## src/rtl/addr_gen_queue_if.sv

```systemverilog
// Issue-side and LSB-side handshake bundle for the load/store address-generation queue.
// The slave view belongs to the queue; the master view to whoever drives it.
interface addr_gen_queue_if #(
  parameter int XLEN  = 32,
  parameter int ROB_W = 3,
  parameter int OP_W  = 5
);
  logic             in_valid;
  logic             in_ready;
  logic [XLEN-1:0]  base;
  logic [XLEN-1:0]  offset;
  logic [OP_W-1:0]  op_in;
  logic [ROB_W-1:0] rob_in;
  logic [XLEN-1:0]  st_data_in;

  logic             out_valid;
  logic             out_ready;
  logic [XLEN-1:0]  out_addr;
  logic [OP_W-1:0]  out_op;
  logic [ROB_W-1:0] out_rob;
  logic [XLEN-1:0]  out_st_data;
  logic             out_misalign;

  modport master (
    output in_valid, base, offset, op_in, rob_in, st_data_in, out_ready,
    input  in_ready, out_valid, out_addr, out_op, out_rob, out_st_data, out_misalign
  );

  modport slave (
    input  in_valid, base, offset, op_in, rob_in, st_data_in, out_ready,
    output in_ready, out_valid, out_addr, out_op, out_rob, out_st_data, out_misalign
  );
endinterface

```

## src/rtl/addr_gen_queue.sv

```systemverilog
// Load/store address generation (base + offset, misalignment flag) feeding a DEPTH-entry
// FIFO toward the load/store buffer; the head entry is held in output registers.
module addr_gen_queue #(
  parameter int XLEN  = 32,
  parameter int ROB_W = 3,
  parameter int OP_W  = 5,
  parameter int DEPTH = 4
) (
  input  logic                       clk,
  input  logic                       rst,
  input  logic                       i_flush,
  addr_gen_queue_if.slave            io_agq,
  output logic [$clog2(DEPTH):0]     o_count
);

  localparam int PTR_W = $clog2(DEPTH);
  localparam int CNT_W = PTR_W + 1;

  typedef struct packed {
    logic [XLEN-1:0]  addr;
    logic [OP_W-1:0]  op;
    logic [ROB_W-1:0] rob;
    logic [XLEN-1:0]  st_data;
    logic             misalign;
  } entry_t;

  localparam int                  ENTRY_W  = $bits(entry_t);
  localparam logic [PTR_W-1:0]    PTR_ONE  = {{(PTR_W-1){1'b0}}, 1'b1};
  localparam logic [CNT_W-1:0]    CNT_ZERO = {CNT_W{1'b0}};
  localparam logic [CNT_W-1:0]    CNT_FULL = CNT_W'(DEPTH);

  // Size 11 is reserved and always reported as misaligned so the LSB traps it.
  function automatic logic misalign_f(input logic [1:0] size, input logic [1:0] lsb);
    logic result;
    case (size)
      2'b00:   result = 1'b0;
      2'b01:   result = lsb[0];
      2'b10:   result = (lsb != 2'b00);
      default: result = 1'b1;
    endcase
    return result;
  endfunction

  entry_t           r_mem [DEPTH];
  entry_t           r_head;
  logic             r_out_valid;
  logic [PTR_W-1:0] r_rd_ptr;
  logic [PTR_W-1:0] r_wr_ptr;
  logic [CNT_W-1:0] r_count;

  logic             w_in_ready;
  logic             w_push;
  logic             w_pop;
  logic [XLEN-1:0]  w_addr;
  entry_t           w_new;
  logic [PTR_W-1:0] w_rd_ptr_nxt;
  logic [CNT_W-1:0] w_count_nxt;
  entry_t           w_head_nxt;

  assign w_in_ready = rst & (r_count != CNT_FULL);
  assign w_push     = io_agq.in_valid & w_in_ready & ~i_flush;
  assign w_pop      = r_out_valid & io_agq.out_ready & ~i_flush;
  assign w_addr     = io_agq.base + io_agq.offset;

  // Build the entry that a push this cycle would store.
  always_comb begin
    w_new          = {ENTRY_W{1'b0}};
    w_new.addr     = w_addr;
    w_new.op       = io_agq.op_in;
    w_new.rob      = io_agq.rob_in;
    w_new.st_data  = io_agq.st_data_in;
    w_new.misalign = misalign_f(io_agq.op_in[1:0], w_addr[1:0]);
  end

  // Next read pointer, occupancy and head; a fresh push becomes head when it lands at the read slot.
  always_comb begin
    w_rd_ptr_nxt = r_rd_ptr;
    w_head_nxt   = {ENTRY_W{1'b0}};
    if (w_pop) begin
      w_rd_ptr_nxt = r_rd_ptr + PTR_ONE;
    end else begin
      w_rd_ptr_nxt = r_rd_ptr;
    end
    w_count_nxt = r_count + {{(CNT_W-1){1'b0}}, w_push} - {{(CNT_W-1){1'b0}}, w_pop};
    if (w_count_nxt == CNT_ZERO) begin
      w_head_nxt = {ENTRY_W{1'b0}};
    end else if (w_push && (r_wr_ptr == w_rd_ptr_nxt)) begin
      w_head_nxt = w_new;
    end else begin
      w_head_nxt = r_mem[w_rd_ptr_nxt];
    end
  end

  // Entry storage; writes are already gated by reset and flush through w_push.
  always_ff @(posedge clk) begin
    if (w_push) begin
      r_mem[r_wr_ptr] <= w_new;
    end
  end

  // Pointers, occupancy and registered head; reset outranks flush, flush outranks push/pop.
  always_ff @(posedge clk) begin
    if (!rst) begin
      r_rd_ptr    <= {PTR_W{1'b0}};
      r_wr_ptr    <= {PTR_W{1'b0}};
      r_count     <= CNT_ZERO;
      r_out_valid <= 1'b0;
      r_head      <= {ENTRY_W{1'b0}};
    end else if (i_flush) begin
      r_rd_ptr    <= {PTR_W{1'b0}};
      r_wr_ptr    <= {PTR_W{1'b0}};
      r_count     <= CNT_ZERO;
      r_out_valid <= 1'b0;
      r_head      <= {ENTRY_W{1'b0}};
    end else begin
      r_rd_ptr    <= w_rd_ptr_nxt;
      r_wr_ptr    <= w_push ? (r_wr_ptr + PTR_ONE) : r_wr_ptr;
      r_count     <= w_count_nxt;
      r_out_valid <= (w_count_nxt != CNT_ZERO);
      r_head      <= w_head_nxt;
    end
  end

  assign io_agq.in_ready     = w_in_ready;
  assign io_agq.out_valid    = r_out_valid;
  assign io_agq.out_addr     = r_head.addr;
  assign io_agq.out_op       = r_head.op;
  assign io_agq.out_rob      = r_head.rob;
  assign io_agq.out_st_data  = r_head.st_data;
  assign io_agq.out_misalign = r_head.misalign;
  assign o_count             = r_count;

endmodule

```

## src/flat_wrapper.sv

```systemverilog
// flat-port wrapper written by rule: the top's interface ports become plain ports
module addr_gen_queue_flat 
#(
  parameter int XLEN  = 32,
  parameter int ROB_W = 3,
  parameter int OP_W  = 5,
  parameter int DEPTH = 4
)
  (clk, rst, i_flush, o_count, io_agq_in_valid, io_agq_base, io_agq_offset, io_agq_op_in, io_agq_rob_in, io_agq_st_data_in, io_agq_out_ready, io_agq_in_ready, io_agq_out_valid, io_agq_out_addr, io_agq_out_op, io_agq_out_rob, io_agq_out_st_data, io_agq_out_misalign);
  addr_gen_queue_if #(.XLEN(XLEN), .ROB_W(ROB_W), .OP_W(OP_W)) io_agq_i ();
  input  logic clk;
  input  logic rst;
  input  logic i_flush;
  output logic [$clog2(DEPTH):0] o_count;
  input wire logic [$bits(io_agq_i.in_valid)-1:0] io_agq_in_valid;
  input wire logic [$bits(io_agq_i.base)-1:0] io_agq_base;
  input wire logic [$bits(io_agq_i.offset)-1:0] io_agq_offset;
  input wire logic [$bits(io_agq_i.op_in)-1:0] io_agq_op_in;
  input wire logic [$bits(io_agq_i.rob_in)-1:0] io_agq_rob_in;
  input wire logic [$bits(io_agq_i.st_data_in)-1:0] io_agq_st_data_in;
  input wire logic [$bits(io_agq_i.out_ready)-1:0] io_agq_out_ready;
  output wire logic [$bits(io_agq_i.in_ready)-1:0] io_agq_in_ready;
  output wire logic [$bits(io_agq_i.out_valid)-1:0] io_agq_out_valid;
  output wire logic [$bits(io_agq_i.out_addr)-1:0] io_agq_out_addr;
  output wire logic [$bits(io_agq_i.out_op)-1:0] io_agq_out_op;
  output wire logic [$bits(io_agq_i.out_rob)-1:0] io_agq_out_rob;
  output wire logic [$bits(io_agq_i.out_st_data)-1:0] io_agq_out_st_data;
  output wire logic [$bits(io_agq_i.out_misalign)-1:0] io_agq_out_misalign;
  assign io_agq_i.in_valid = io_agq_in_valid;
  assign io_agq_i.base = io_agq_base;
  assign io_agq_i.offset = io_agq_offset;
  assign io_agq_i.op_in = io_agq_op_in;
  assign io_agq_i.rob_in = io_agq_rob_in;
  assign io_agq_i.st_data_in = io_agq_st_data_in;
  assign io_agq_i.out_ready = io_agq_out_ready;
  assign io_agq_in_ready = io_agq_i.in_ready;
  assign io_agq_out_valid = io_agq_i.out_valid;
  assign io_agq_out_addr = io_agq_i.out_addr;
  assign io_agq_out_op = io_agq_i.out_op;
  assign io_agq_out_rob = io_agq_i.out_rob;
  assign io_agq_out_st_data = io_agq_i.out_st_data;
  assign io_agq_out_misalign = io_agq_i.out_misalign;
  addr_gen_queue #(.XLEN(XLEN), .ROB_W(ROB_W), .OP_W(OP_W), .DEPTH(DEPTH)) u_core (.clk(clk), .rst(rst), .i_flush(i_flush), .io_agq(io_agq_i), .o_count(o_count));
endmodule
```

## config.mk

```make
export PLATFORM = asap7
export DESIGN_NAME = addr_gen_queue_flat
export DESIGN_NICKNAME = d
export VERILOG_FILES = /design/src/rtl/addr_gen_queue_if.sv /design/src/rtl/addr_gen_queue.sv /design/src/flat_wrapper.sv
export SDC_FILE = /design/constraint.sdc
export NUM_CORES = 1
export LEC_CHECK = 0
export BUFFER_PORTS_ARGS = -buffer_cell BUFx2_ASAP7_75t_R
export CORE_MARGIN = 1
export CORE_UTILIZATION = 45
export CORNER = TC
export DETAILED_ROUTE_END_ITERATION = 8
export GPL_TIMING_DRIVEN = 0
export PLACE_DENSITY = 0.66
export SYNTH_ARGS = -nofsm -noshare
export SYNTH_HDL_FRONTEND = slang
export SYNTH_SLANG_ARGS = --single-unit
```

## constraint.sdc

```tcl
# times in ps, capacitances in fF
create_clock -name clk -period 430 [get_ports clk]
set_clock_uncertainty 10 [all_clocks]
set_input_delay 21.5 -clock clk [delete_from_list [all_inputs] [get_ports clk]]
set_output_delay 21.5 -clock clk [all_outputs]
set_load 2 [all_outputs]
```

==> flow_summary.json <==
{
  "status": "completed",
  "whs_path_depth": 5,
  "grt_overflow": 0,
  "grt_pass1_wl_um": 9620,
  "hpwl_um": 4480,
  "clk_latency_ps": 92,
  "fin_area_sq_um": 307,
  "finalSetupTns_ps": 0,
  "layout_min_cycle_time_ps": 420,
  "final_common_cell": "BUFx2",
  "initial_core_util": 0.455,
  "ys_seq_elements": 373,
  "cts-root-buf": "BUFx8",
  "fmax_mhz": 2380,
  "drv_cap": 0,
  "final_layout_size_suffix_gt1_frac": 0.460,
  "track_usage": 0.107,
  "cp.arrival_ps": 484,
  "post_dp_cell_area_sq_um": 283,
  "yosysWarnings": 1,
  "drtIter0Drc": 428,
  "pin_count": 187,
  "drcViolationCount": 0,
  "final_cell_mix": "525 x BUFx2, 373 x DFFHQNx1, 238 x AO21x1, 238 x INVx1, 238 x NAND2x1",
  "core_sq_um": 581,
  "finalSetupViolations": 0,
  "grt_max_degree": 25,
  "power.density_nw_per_um2": 8210,
  "syn-cell-area_sq_um": 264,
  "synthCells": 2098,
  "synthArstFlopShare": 0,
  "path_max_fanout": 10,
  "dieArea_sq_um": 688,
  "period_share": 0.977,
  "finalHoldViolations": 0,
  "syn_nets": 2209,
  "htree_levels": 1,
  "grt_setup_unrepaired": "no",
  "avgRoutedWirePerCell_um": 2.34,
  "slew_violations": 0,
  "gp_congestion": 0.566,
  "path_class": "register to register",
  "clockBufferDepth": 3,
  "syn_to_final_growth_pct": 16.3,
  "power_leakage_nw": 296,
  "startpoint_type": "register",
  "peakVddDrop_mv": 3.16,
  "port_buffers": 185,
  "ys_seq_area_frac": 0.412,
  "num_vias": 20000,
  "cp.required_ps": 494,
  "firstDrtPassIters": 6,
  "max_slew_margin": 0.584,
  "holdCritPathClass": "input pin to register",
  "chipHeight_um": 26.2,
  "ant_nets": 0,
  "ys.flop_type": "DFFHQNx1",
  "endpoint_kind": "register",
  "fin_nets": 2630,
  "synthDistinctLibCells": 35,
  "diodes": 0,
  "grt_pass1_vias": 18600,
  "clkSlewWorstSetupHoldPaths_ps": 17,
  "cts_tree": "done",
  "drt_wl_total_um": 6330,
  "pre_cts_ws_ps": -30.5,
  "cts.sinks": 373,
  "cts_buffers": 21,
  "rows": 89,
  "r2r_cells": 11,
  "fp.dieW_um": 26.2,
  "synth_area_per_cell_sq_um": 0.126,
  "viasPerCell": 7.37,
  "worst_slew_pin_slew_ps": 133,
  "setup_slack_ps": 10.0
}
[metrics by stage]
stage | util | hold WS (ps) | instances | power (W)
6_report | 0.529 | 3.47 | 2708 | 0.00252
3_5_place_dp | 0.487 | 35.7 | 2461 | 0.00178
5_1_grt | 0.529 | 0.532 | 2708 | 0.00258
4_1_cts | 0.528 | 0.192 | 2707 | 0.00253
3_3_place_gp | 0.487 | 33.8 | 2461 | 0.00177
2_1_floorplan | - | 14.1 | 2098 | 0.00169
[layer usage]
layer | wire length (um) | global-route usage | part of all wire | vias up
M7 | 0 | 0 | 0 | -
M6 | 0 | 0 | 0 | 0
M5 | 165 | 0.0208 | 0.026 | 0
M4 | 498 | 0.0179 | 0.079 | 140
M3 | 3180 | 0.231 | 0.50 | 1095
M2 | 2490 | 0.245 | 0.39 | 10900
M1 | - | - | - | 7822
[flip-flops by register name, summed over array words and instances (netlist names)]
name	flops
u_core.io_agq.out_addr	32
u_core.io_agq.out_misalign	1
u_core.io_agq.out_op	5
u_core.io_agq.out_rob	3
u_core.io_agq.out_st_data	32
u_core.io_agq.out_valid	1
u_core.o_count	3
u_core.r_mem	292
u_core.r_rd_ptr	2
u_core.r_wr_ptr	2
[final timing paths]
path	to	slack [ps]	startpoint
max	u_core.io_agq.out_st_data[27]	10	u_core.o_count[0]
min reg2reg	u_core.r_mem[1][21]	55	u_core.r_mem[1][21]
max reg2reg	u_core.io_agq.out_st_data[27]	10	u_core.o_count[0]
min	u_core.r_mem[0][26]	3	io_agq_st_data_in[25]
[area by class of cell]
type,instances,area [sq um]
inverter,241,10.6
tap,178,5.19
timing repair buffer,398,29.0
buffer,142,10.8
fill,2992,274
clock inverter,5,0.642
multi-input combinational,1342,134
clock buffer,29,7.76
sequential,373,109
[kinds of logic (layout without fill, tap and decap cells)]
group	count (synthesis)	in the layout	share of synthesized area
adder cells (fa/ha/maj)	29	29	0.0150
XOR/XNOR	70	70	0.0426
AND/OR/NAND/NOR	625	625	0.209
buffers and inverters	384	815	0.0801
flip-flops	373	373	0.412
AO/OA/AOI/OAI	617	618	0.242
[critical path, cell delays in order, from the launching register on]
cell	delay, ps
DFFHQNx1	55
INVx2	14
OR3x1	39
AND3x2	29
AND2x2	25
FAx1	23
XNOR2x2	41
XNOR2x2	28
NAND2x1	16
OA21x2	51
BUFx4f	34
OA211x2	29
[synthesized netlist by cell type (26+ instances only)]
| cell | instances | area (sq um) |
|---|---|---|
| AND2x2 | 118 | 10.3 |
| MAJx2 | 27 | 3.54 |
| AND3x1 | 63 | 5.51 |
| NOR2x1 | 91 | 7.96 |
| INVx1 | 238 | 10.4 |
| OR3x1 | 87 | 7.61 |
| OA211x2 | 221 | 25.8 |
| DFFHQNx1 | 373 | 109 |
| XNOR2x2 | 26 | 4.17 |
| BUFx2 | 136 | 9.91 |
| XOR2x2 | 41 | 6.58 |
| OA21x2 | 134 | 13.7 |
| AO21x1 | 238 | 20.8 |
| NAND2x1 | 238 | 20.8 |
[power breakdown]
part	leakage, nW	total, W	internal, W	switching, W
Combinational	201	0.000554	0.000319	0.000235
Sequential	82.2	0.00123	0.00118	0.0000521
Clock	12.6	0.000742	0.000384	0.000358
[timing repair]
item | CTS | global route
hold buffers | 212 | 0
pin swaps | 0 | 1
gates resized for setup | 9 | 7
setup buffers | 1 | 0
setup endpoints to repair | 59 | 65
gates cloned | 0 | 1
endpoints found under the hold margin | 229 | 0
No activity file was read; power rests on OpenSTA's default activity.
